**src/rtl/dec_crc_pkg.sv**
```systemverilog
// Shared types, default CRC parameters and the bitwise CRC fold used by the
// DEC receive-side checker (and by anything that needs a reference CRC).
package dec_crc_pkg;

    typedef enum logic [1:0] {
        IDLE = 2'd0,
        CALC = 2'd1,
        DONE = 2'd2
    } state_e;

    localparam int          CRC_WIDTH_DEF = 32;
    localparam logic [31:0] POLY_DEF      = 32'h04C11DB7;
    localparam logic [31:0] INIT_DEF      = 32'hFFFF_FFFF;

    // Upper bounds for the fold helper; callers zero-extend into these.
    localparam int MAX_CRC_W   = 64;
    localparam int MAX_CHUNK_W = 512;

    // Folds the low chunk_w bits of chunk into a crc_w-bit CRC, MSB first.
    function automatic logic [MAX_CRC_W-1:0] crc_fold(
        input logic [MAX_CRC_W-1:0]   crc,
        input logic [MAX_CHUNK_W-1:0] chunk,
        input int                     crc_w,
        input int                     chunk_w,
        input logic [MAX_CRC_W-1:0]   poly
    );
        logic [MAX_CRC_W-1:0] c;
        logic [MAX_CRC_W-1:0] mask;
        logic                 fb;
        c    = crc;
        mask = (MAX_CRC_W'(1) << crc_w) - MAX_CRC_W'(1);
        for (int i = MAX_CHUNK_W - 1; i >= 0; i--) begin
            if (i < chunk_w) begin
                fb = c[crc_w-1] ^ chunk[i];
                c  = ((c << 1) ^ (fb ? poly : '0)) & mask;
            end
        end
        return c;
    endfunction

endpackage

```
**src/rtl/dec_crc_chunk_step.sv**
```systemverilog
// One CHUNK_WIDTH-bit CRC fold step: purely combinational wrapper around
// crc_fold, sized to the checker's CRC and chunk widths.
module dec_crc_chunk_step
    import dec_crc_pkg::*;
#(
    parameter int                   CRC_WIDTH   = CRC_WIDTH_DEF,
    parameter int                   CHUNK_WIDTH = 64,
    parameter logic [CRC_WIDTH-1:0] POLY        = CRC_WIDTH'(POLY_DEF)
) (
    input  logic [CRC_WIDTH-1:0]   crc_i,
    input  logic [CHUNK_WIDTH-1:0] chunk_i,
    output logic [CRC_WIDTH-1:0]   crc_o
);

    logic [MAX_CRC_W-1:0]   crc_ext;
    logic [MAX_CRC_W-1:0]   poly_ext;
    logic [MAX_CHUNK_W-1:0] chunk_ext;

    always_comb begin
        crc_ext                     = '0;
        crc_ext[CRC_WIDTH-1:0]      = crc_i;
        poly_ext                    = '0;
        poly_ext[CRC_WIDTH-1:0]     = POLY;
        chunk_ext                   = '0;
        chunk_ext[CHUNK_WIDTH-1:0]  = chunk_i;
        crc_o = CRC_WIDTH'(crc_fold(crc_ext, chunk_ext, CRC_WIDTH, CHUNK_WIDTH, poly_ext));
    end

endmodule

```
**config.mk**
```make
export PLATFORM = ihp-sg13g2
export DESIGN_NAME = dec_crc_chunk_step
export DESIGN_NICKNAME = d
export VERILOG_FILES = /design/src/rtl/dec_crc_pkg.sv /design/src/rtl/dec_crc_chunk_step.sv
export SDC_FILE = /design/constraint.sdc
export NUM_CORES = 1
export LEC_CHECK = 0
export BUFFER_PORTS_ARGS = -buffer_cell sg13g2_buf_2
export CELL_PAD_IN_SITES_DETAIL_PLACEMENT = 1
export CELL_PAD_IN_SITES_GLOBAL_PLACEMENT = 1
export CORE_ASPECT_RATIO = 0.6
export CORE_MARGIN = 18
export CORE_UTILIZATION = 47
export DETAILED_ROUTE_END_ITERATION = 6
export PLACE_DENSITY = 0.92
export SLEW_MARGIN = 40
export SYNTH_ARGS = -nofsm -noshare
export SYNTH_HDL_FRONTEND = slang
export SYNTH_SLANG_ARGS = --single-unit
```
**constraint.sdc**
```tcl
create_clock -name vclk -period 9.6
set_clock_uncertainty 0.2 [all_clocks]
set_input_delay 1.92 -clock vclk [all_inputs]
set_output_delay 1.92 -clock vclk [all_outputs]
set_load 0.05 [all_outputs]
```
======== After elaboration in Yosys (flattened, before gate mapping) ========
Cells that the tools add are included.
operators by class
  add/sub/neg operators ................... 0
  $mul .................................... 0
  div/mod/pow operators ................... 0
  magnitude comparators ................... 0
  eq/ne operators ......................... 0
  shifts and indexed selects .............. 0
  muxes and demuxes ....................... 64
  bitwise operators ....................... 128
  reduce and logical (&&, ||, !) cells .... 0
operator list
  operator        count
  $xor 32x27->32  63
  $mux 27         64
  $xor 1x1->1     64
  $xor 32x32->32  1
storage, ports and cells
  register bits ........................... 0
  bits in latches ......................... 0
  RAM bits ................................ 0
  bits in read-only memories .............. 0
  bits of input ports ..................... 96
  output and inout port bits .............. 32
  logic and storage cells ................. 192
  memories ................................ 0

======== Depth between registers and ports, before layout ========
Gate-level depths: netlist of the first run.
  depth after elaboration ................. 192
  depth in mapped cells ................... 24
  mapped depth without buffers ............ 18

======== Worst setup path before layout of the first run ========
OpenSTA, ideal clock, no wires.
  kind .................................... input to output
  start ................................... input crc_i[29]
  end ..................................... output crc_o[11]
  arrival ................................. 6.484 ns
  data required time ...................... 7.480 ns
  slack ................................... 0.996 ns
  stages .................................. 22
  buffers on the path ..................... 5
  cell sequence ........................... xnor2_1 > buf_2 > xnor2_1 > buf_2 > xnor2_1 > xnor2_1 > xor2_1 > xor2_1 > xor2_1 > xnor2_1 > buf_1 > xnor2_1 > buf_2 > xor2_1 > xor2_1 > xnor2_1 > xor2_1 > buf_1 > xor2_1 > xnor2_1 > xor2_1 > xnor2_1
on the way
  word-level cells in the longest chain between the ends .. 86
  elaborated cells on any way between the ends .. 158
  those cells by class .................... mux (47); bitwise (111)
RTL lines
  item                              RTL line                  RTL
  start: declaration                dec_crc_chunk_step.sv:10  input logic [CRC_WIDTH-1:0] crc_i,
  $xor 32x27->32 (*) (2 in series)  dec_crc_pkg.sv:35         c = ((c << 1) ^ (fb ? poly : '0)) & mask;
  $xor 1x1->1 (*)                   dec_crc_pkg.sv:34         fb = c[crc_w-1] ^ chunk[i];
  $mux 27 (*)                       dec_crc_pkg.sv:35
  $xor 32x27->32 (*) (6 in series)  dec_crc_pkg.sv:35
  $xor 1x1->1                       dec_crc_pkg.sv:34
  $mux 27                           dec_crc_pkg.sv:35
  $xor 32x27->32 (*) (6 in series)  dec_crc_pkg.sv:35
  $xor 1x1->1                       dec_crc_pkg.sv:34
  [49 not listed]                   --
  $xor 32x27->32 (*) (6 in series)  dec_crc_pkg.sv:35
  $xor 1x1->1                       dec_crc_pkg.sv:34
  $mux 27                           dec_crc_pkg.sv:35
  $xor 32x27->32 (*) (6 in series)  dec_crc_pkg.sv:35
  $xor 1x1->1                       dec_crc_pkg.sv:34
  $mux 27                           dec_crc_pkg.sv:35
  $xor 32x27->32 (*)                dec_crc_pkg.sv:35
  $xor 32x32->32 (*)                dec_crc_pkg.sv:35
  end: declaration                  dec_crc_chunk_step.sv:12  output logic [CRC_WIDTH-1:0] crc_o
Mark *: on every way between the ends. The rest lies on a longest branch, timed or not.

======== Final worst setup path of the first run ========
  start ................................... input crc_i[30]
  end ..................................... output crc_o[11]
on the way
  word-level cells in the longest chain between the ends .. 84
  elaborated cells on any way between the ends .. 160
  those cells by class .................... mux (48); bitwise (112)
RTL lines
  item                                                  RTL line
  $xor 32x27->32 (*)                                    dec_crc_pkg.sv:35
  $xor 1x1->1 (*)                                       dec_crc_pkg.sv:34
  $mux 27 (*)                                           dec_crc_pkg.sv:35
  $xor 32x27->32 (*) (6 in series)                      dec_crc_pkg.sv:35
  $xor 1x1->1 / $xor 32x27->32 (equally long branches)  dec_crc_pkg.sv:34, dec_crc_pkg.sv:35
  $mux 27 / $xor 32x27->32 (equally long branches)      dec_crc_pkg.sv:35
  $xor 32x27->32 (*) (6 in series)                      dec_crc_pkg.sv:35
  $xor 1x1->1 / $xor 32x27->32 (equally long branches)  dec_crc_pkg.sv:34, dec_crc_pkg.sv:35
  [41 not listed]                                       --
  $xor 32x27->32 (*) (6 in series)                      dec_crc_pkg.sv:35
  $xor 1x1->1 (tied with other cells)                   dec_crc_pkg.sv:34
  $mux 27 / $xor 32x27->32 (equally long branches)      dec_crc_pkg.sv:35
  $xor 32x27->32 (*) (10 in series)                     dec_crc_pkg.sv:35
  $xor 1x1->1 / $xor 32x27->32 (equally long branches)  dec_crc_pkg.sv:34, dec_crc_pkg.sv:35
  $mux 27 / $xor 32x27->32 (equally long branches)      dec_crc_pkg.sv:35
  $xor 32x27->32 (*) (4 in series)                      dec_crc_pkg.sv:35
  $xor 32x32->32 (*)                                    dec_crc_pkg.sv:35
Marked as above.

==> results_dict.tcl, run 1 <==
set metrics [dict create \
    grt_pass1_vias 5046 \
    use_metal4_pct 0.280 \
    setup_viol 0 \
    slew_headroom_pct 80.4 \
    crit_path_end_kind "output pin" \
    avgViaCountPerCell 6.20 \
    hold_viol_final 0 \
    drt-wirelength-per-cell_um 40.2 \
    cp_max_fo 6 \
    crit_slowest_cell "xnor2_1" \
    dr.pass1.iters 4 \
    grt_pass1_wl_mm 42.3 \
    layout_common_cells "xnor2_1, buf_2, xor2_1" \
    grtUsagemetal2_pct 27.9 \
    routed_wl_mm 32.5 \
    worstPathCellList "buf_2 > xnor2_1 > xnor2_1 > xnor2_1 > xnor2_1 > xor2_1 > xor2_1 > xor2_1 > xnor2_1 > xnor2_1 > xnor2_1 > xnor2_1 > xnor2_1 > xnor2_1 > xnor2_1 > xnor2_1 > xor2_1 > buf_1 > xnor2_1 > xnor2_1 > buf_2" \
    die_h_um 145 \
    cp_common_cell "xnor2_1" \
    required_ns 7.48 \
    top_usage_layer "Metal2" \
    worstPathArrival_ns 7.38 \
    ant_nets 0 \
    critical-path-max-stage-delay_ns 0.44 \
    finalCriticalPeriod_ns 9.50 \
    drv_slew 0 \
    tap_cells 0 \
    finalCritPeriodShare_pct 99.0 \
    fillCellCount 1392 \
    cts-resized-gates 0 \
    seq_cells 0 \
    antenna_found_initial 0 \
    drv_fanout 0 \
    design.core.area_mm2 0.0192 \
    register_area_um2 0 \
    final_common_cell "xnor2_1" \
    layout-drive-gt1-share_pct 17.0 \
    syn_avg_cell_area_um2 14.4 \
    crit_buf_inv 3 \
    crit_family "XOR/XNOR gates" \
    dr.first_iter.drc_count 363 \
    multiInputGateArea_mm2 0.00910 \
    synth.distinct_cells 7 \
    vias 5011 \
    place.port_buffers 128 \
    maxCapViolations 0 \
    holdCritPathClass "in2out" \
    initial_core_util_pct 48.7 \
    drc 0 \
    start_kind "input pin" \
    setup_tns_ns 0 \
    setup_ws_ns 0.0973 \
    top_level_ports 128 \
    final_nets 906 \
    yosysWarnings 0 \
    dp.final_hpwl_mm 26.9 \
    die_area_mm2 0.0317 \
    clock_buffers 0 \
    grt.overflow.total 0 \
    status "completed" \
    max_freq_mhz 105 \
    die_x_um 218 \
    syn_inst 650 \
    grtUsageTotal_pct 12.0 \
    area_delta_synth_final_pct 14.0 \
    diodes 0 \
    grt_max_degree 9 \
    synth.net_count 746 \
    syn_area_mm2 0.00935 \
    rows 28 \
    gp_congestion 0.581 \
    place_ws_ns -0.0765 \
    max_slew.worst_pin.slew_ns 0.491 \
    critical_path_class "in2out" \
    seq_area_frac_synth_pct 0 \
    groute.layer.metal3.usage_pct 20.8 \
]
-- tightest hold or removal path, cell delays in order --
cell,delay (ns)
buf_2,0.06
xor2_1,0.08
xnor2_1,0.08
xnor2_1,0.11
xnor2_1,0.12
xnor2_1,0.10
xor2_1,0.07
buf_2,0.14
-- worst paths after layout --
path	cells past startpoint	end	start	slack (ns)
min	8	crc_o[27]	chunk_i[5]	4.39
max	21	crc_o[11]	crc_i[30]	0.1
-- per-stage QoR --
stage | std cells | utilization, % | area [um^2] | hold slack, ns
finish | 808 | 55.5 | 10700 | 4.39
global route | 808 | 55.5 | 10700 | 4.43
CTS | 785 | 54.6 | 10500 | 4.36
detailed placement | 783 | 54.5 | 10500 | 4.36
global placement | 783 | 54.5 | 10500 | 4.37
floorplan | 650 | - | 9350 | 4.22
-- cells by family (layout without fill, tap and decap cells) --
logic type | Yosys count | in the layout | synth area share (%)
buffers and inverters | 23 | 181 | 2.70
xor gates and xnor gates | 627 | 627 | 97.3
-- timing repair --
action                     in CTS  in global routing
setup endpoints to repair       5                 22
cloned                          0                  0
hold buffers                    0                  0
pin swaps                       1                  8
setup buffers                   2                 23
-- per-layer routing --
metal | up-vias | routed length, um
Metal5 | - | 184
Metal4 | 14 | 2110
Metal3 | 281 | 14800
Metal2 | 2465 | 15400
Metal1 | 2251 | -
-- layout make-up --
type,instances,share of cell area (%)
multi-input cells,627,85.4
inverters,1,0.0511
repair buffers,180,14.6
-- cells in the mapped netlist --
cell     number  share of area (%)
xor2_1      117                 18
inv_1         1              0.058
buf_1         8               0.62
buf_8         2               0.50
xnor2_1     510                 79
buf_2         6               0.58
buf_4         6               0.93
Power of run 1 is not shown: default switching activity piles up to over one toggle a cycle in this logic, so the estimate is an artifact.
==> run 2, diff against run 1 <==
--- a/config.mk
+++ b/config.mk
@@ -6,6 +6,7 @@
 export NUM_CORES = 1
 export LEC_CHECK = 0
 export BUFFER_PORTS_ARGS = -buffer_cell sg13g2_buf_2
+export CAP_MARGIN = 0
 export CELL_PAD_IN_SITES_DETAIL_PLACEMENT = 1
 export CELL_PAD_IN_SITES_GLOBAL_PLACEMENT = 1
 export CORE_ASPECT_RATIO = 0.6
@@ -13,6 +14,7 @@
 export CORE_UTILIZATION = 47
 export DETAILED_ROUTE_END_ITERATION = 6
 export PLACE_DENSITY = 0.92
+export REMOVE_ABC_BUFFERS = 1
 export SLEW_MARGIN = 40
 export SYNTH_ARGS = -nofsm -noshare
 export SYNTH_HDL_FRONTEND = slang
==> constraint.sdc (replaced) <==
create_clock -name vclk -period 9.6
set_clock_uncertainty 0.2 [all_clocks]
set_input_delay 1.92 -clock vclk [all_inputs]
set_output_delay 1.92 -clock vclk [all_outputs]
set_load 0.02 [all_outputs]
==> results_dict.tcl, run 2 (same netlist as run 1, synthesis figures left out) <==
set metrics [dict create \
    initial_core_util_pct 48.7 \
    seq_cells 0 \
    place.port_buffers 128 \
    die_x_um 218 \
    register_area_um2 0 \
    max_slew.worst_pin.slew_ns 0.540 \
    finalCritPeriodShare_pct 99.9 \
    hold_path_depth 8 \
    crit_slowest_cell "xnor2_1" \
    ant_nets 0 \
    antenna_found_initial 0 \
    max_freq_mhz 104 \
    clock_buffers 0 \
    grt_pass1_vias 5121 \
    avgViaCountPerCell 6.35 \
    maxCapViolations 0 \
    die_h_um 145 \
    drv_slew 0 \
    layout-drive-gt1-share_pct 17.4 \
    design.core.area_mm2 0.0192 \
    slew_headroom_pct 78.5 \
    dr.first_iter.drc_count 579 \
    drv_fanout 0 \
    grt_pass1_wl_mm 44.0 \
    grtUsageTotal_pct 12.6 \
    top_level_ports 128 \
    drt-wirelength-per-cell_um 41.4 \
    worstPathArrival_ns 7.47 \
    cts-resized-gates 0 \
    wl_metal2_mm 16.0 \
    vias 5167 \
    setup_tns_ns 0 \
    layout_common_cells "xnor2_1, buf_2, xor2_1" \
    worstPathCellList "buf_2 > xnor2_1 > xnor2_1 > buf_2 > xor2_1 > xnor2_1 > xor2_1 > xnor2_1 > xnor2_1 > buf_2 > xnor2_1 > xor2_1 > xnor2_1 > xnor2_1 > xnor2_1 > xor2_1 > buf_1 > xor2_1 > xnor2_1 > xor2_1 > xnor2_1 > buf_2" \
    dp.final_hpwl_mm 25.5 \
    cp_common_cell "xnor2_1" \
    tap_cells 0 \
    diodes 0 \
    die_area_mm2 0.0317 \
    grt.overflow.total 0 \
    critical_path_class "in2out" \
    dr.pass1.iters 4 \
    drc 0 \
    holdCritStartpoint "chunk_i[5]" \
    wl_metal4_mm 2.75 \
    crit_path_end "crc_o[23]" \
    status "completed" \
    cp_max_fo 6 \
    final_common_cell "xnor2_1" \
    holdCritPathClass "in2out" \
    setup_viol 0 \
    hold_viol_final 0 \
    finalCriticalPeriod_ns 9.59 \
    gp_congestion 0.586 \
    required_ns 7.48 \
    rows 28 \
    start_kind "input pin" \
    grt_max_degree 9 \
    final_nets 912 \
    timing.hold.ws_ns 4.44 \
    startpoint "crc_i[27]" \
    wl_metal3_mm 14.9 \
    routed_wl_mm 33.7 \
    crit_path_end_kind "output pin" \
    critical-path-max-stage-delay_ns 0.41 \
    area_delta_synth_final_pct 14.7 \
]
==> run 2: worst max-delay path: cells and delay by family <==
family,cells,cell delay (ns)
XOR/XNOR,17,4.81
buffers and inverters,5,0.72
==> run 2: worst min path at each step <==
stage / slack [ns] / endpoint
2_1_floorplan: 4.14 / crc_o[19]
3_3_place_gp: 4.33 / crc_o[27]
3_5_place_dp: 4.36 / crc_o[19]
4_1_cts: 4.36 / crc_o[19]
5_1_grt: 4.51 / crc_o[27]
6_report: 4.44 / crc_o[27]
==> run 2: layout make-up <==
cell class | instances | area, um^2
fillers | 1389 | 8480
inverters | 1 | 5.44
multi-input cells | 627 | 9100
repair buffers | 186 | 1620
==> run 2: layer usage <==
metal   GRT usage (%)  up-vias  share of wire, %
Metal1              -     2266                 -
Metal2           29.8     2550                47
Metal3           21.1      343                44
Metal4          0.475        8               8.2
Metal5              0        -              0.23
==> run 2: through the flow <==
stage	setup WS (ns)	cells	area (um^2)	util [%]
floorplan	0.756	628	9110	-
global placement	0.319	773	10400	54.1
detailed placement	-0.285	773	10400	54.1
CTS	0.00784	783	10500	54.5
global route	-0.134	814	10700	55.9
finish	0.0101	814	10700	55.9
==> run 2: timing repair <==
action | CTS | global route
endpoints found under the hold margin | 0 | 0
setup endpoints to repair | 13 | 26
setup buffers | 10 | 31
hold buffers | 0 | 0
pin swaps | 4 | 11
Power of run 2 is left out for the same reason.
==> run 3, diff against run 2 <==
--- a/config.mk
+++ b/config.mk
@@ -5,14 +5,14 @@
 export SDC_FILE = /design/constraint.sdc
 export NUM_CORES = 1
 export LEC_CHECK = 0
-export BUFFER_PORTS_ARGS = -buffer_cell sg13g2_buf_2
 export CAP_MARGIN = 0
 export CELL_PAD_IN_SITES_DETAIL_PLACEMENT = 1
 export CELL_PAD_IN_SITES_GLOBAL_PLACEMENT = 1
 export CORE_ASPECT_RATIO = 0.6
 export CORE_MARGIN = 18
-export CORE_UTILIZATION = 47
+export CORE_UTILIZATION = 54
 export DETAILED_ROUTE_END_ITERATION = 6
+export DONT_BUFFER_PORTS = 1
 export PLACE_DENSITY = 0.92
 export REMOVE_ABC_BUFFERS = 1
 export SLEW_MARGIN = 40
==> results_dict.tcl, run 3 (same netlist as run 1, synthesis figures left out) <==
set metrics [dict create \
    wl_metal3_mm 13.6 \
    hold_buffers 0 \
    drc 0 \
    top_level_ports 128 \
    clock_buffers 0 \
    place.port_buffers 0 \
    maxCapViolations 0 \
    ant_nets 0 \
    dr.first_iter.drc_count 332 \
    status "completed" \
    drv_slew 0 \
    wl_metal2_mm 13.6 \
    grtUsageTotal_pct 11.8 \
    drv_fanout 0 \
    register_area_um2 0 \
    finalCriticalPeriod_ns 9.40 \
    dp.final_hpwl_mm 23.5 \
    setup_viol 0 \
    design.core.area_mm2 0.0167 \
    antenna_found_initial 0 \
    required_ns 7.48 \
    die_h_um 138 \
    cts-resized-gates 0 \
    tap_cells 0 \
    dpl_cell_area_mm2 0.00927 \
    rows 26 \
    start_kind "input pin" \
    area_delta_synth_final_pct 1.96 \
    critical_path_class "in2out" \
    layout_common_cells "xnor2_1, xor2_1, buf_1" \
    diodes 0 \
    final_nets 782 \
    grt_max_degree 9 \
    layout-drive-gt1-share_pct 1.90 \
    slew_headroom_pct 78.6 \
    die_area_mm2 0.0284 \
    initial_core_util_pct 56.2 \
    holdCritPathClass "in2out" \
    grt_pass1_wl_mm 37.1 \
    cp_max_fo 5 \
    crit_path_end_kind "output pin" \
    grt.overflow.total 0 \
    setup_tns_ns 0 \
    fin_area_mm2 0.00954 \
    worstPathArrival_ns 7.28 \
    routed_wl_mm 28.5 \
    die_x_um 206 \
    critical-path-max-stage-delay_ns 0.48 \
    grt_pass1_vias 4475 \
    dr.pass1.iters 4 \
    crit_buf_inv 1 \
    cp_common_cell "xnor2_1" \
    final_common_cell "xnor2_1" \
    avgViaCountPerCell 6.39 \
    seq_cells 0 \
    finalCritPeriodShare_pct 97.9 \
    worstPathCellList "xnor2_1 > xnor2_1 > xor2_1 > xnor2_1 > xnor2_1 > xnor2_1 > xnor2_1 > xnor2_1 > xnor2_1 > xnor2_1 > xor2_1 > xnor2_1 > xor2_1 > xor2_1 > xnor2_1 > xor2_1 > xnor2_1 > buf_2" \
    gp_congestion 0.574 \
    vias 4370 \
    crit_slowest_cell "xor2_1" \
    crit_family "XOR/XNOR gates" \
    wl_metal4_mm 1.25 \
    max_freq_mhz 106 \
    hold_viol_final 0 \
    drt-wirelength-per-cell_um 41.6 \
    max_slew.worst_pin.slew_ns 0.537 \
]
==> run 3: cell types whose count changed in the layout (fill, tap and decap cells not counted), sizes merged <==
cell | before | now
buf | 186 | 56
==> run 3: metal layers <==
layer | share of wire, % | track usage, %
Metal4 | 4.4 | 0.171
Metal5 | 0.14 | 0
Metal3 | 48 | 21.5
Metal2 | 48 | 26.0
==> run 3: worst paths after layout <==
path        from        end  slack [ns]  cells past startpoint
max    crc_i[26]   crc_o[5]        0.20                     18
min   chunk_i[5]  crc_o[27]        4.28                      6
==> run 3: what timing repair did <==
| item | in CTS | in global routing |
|---|---|---|
| pin swaps | 4 | 7 |
| setup endpoints to repair | 10 | 18 |
| setup buffers | 10 | 24 |
==> run 3: cell type report <==
class	instances	area, um^2
repair buffers	56	430
fillers	1172	7120
inverters	1	5.44
multi-input cells	627	9100
==> run 3: stage by stage <==
step | setup WS, ns | cells | hold slack, ns | util, %
floorplan | 0.756 | 628 | 4.14 | -
global placement | 0.434 | 650 | 4.24 | 55.7
detailed placement | -0.307 | 650 | 4.25 | 55.7
CTS | 0.0214 | 660 | 4.25 | 56.2
global route | -0.0858 | 684 | 4.32 | 57.3
finish | 0.203 | 684 | 4.28 | 57.3
Power of run 3 is left out for the same reason.
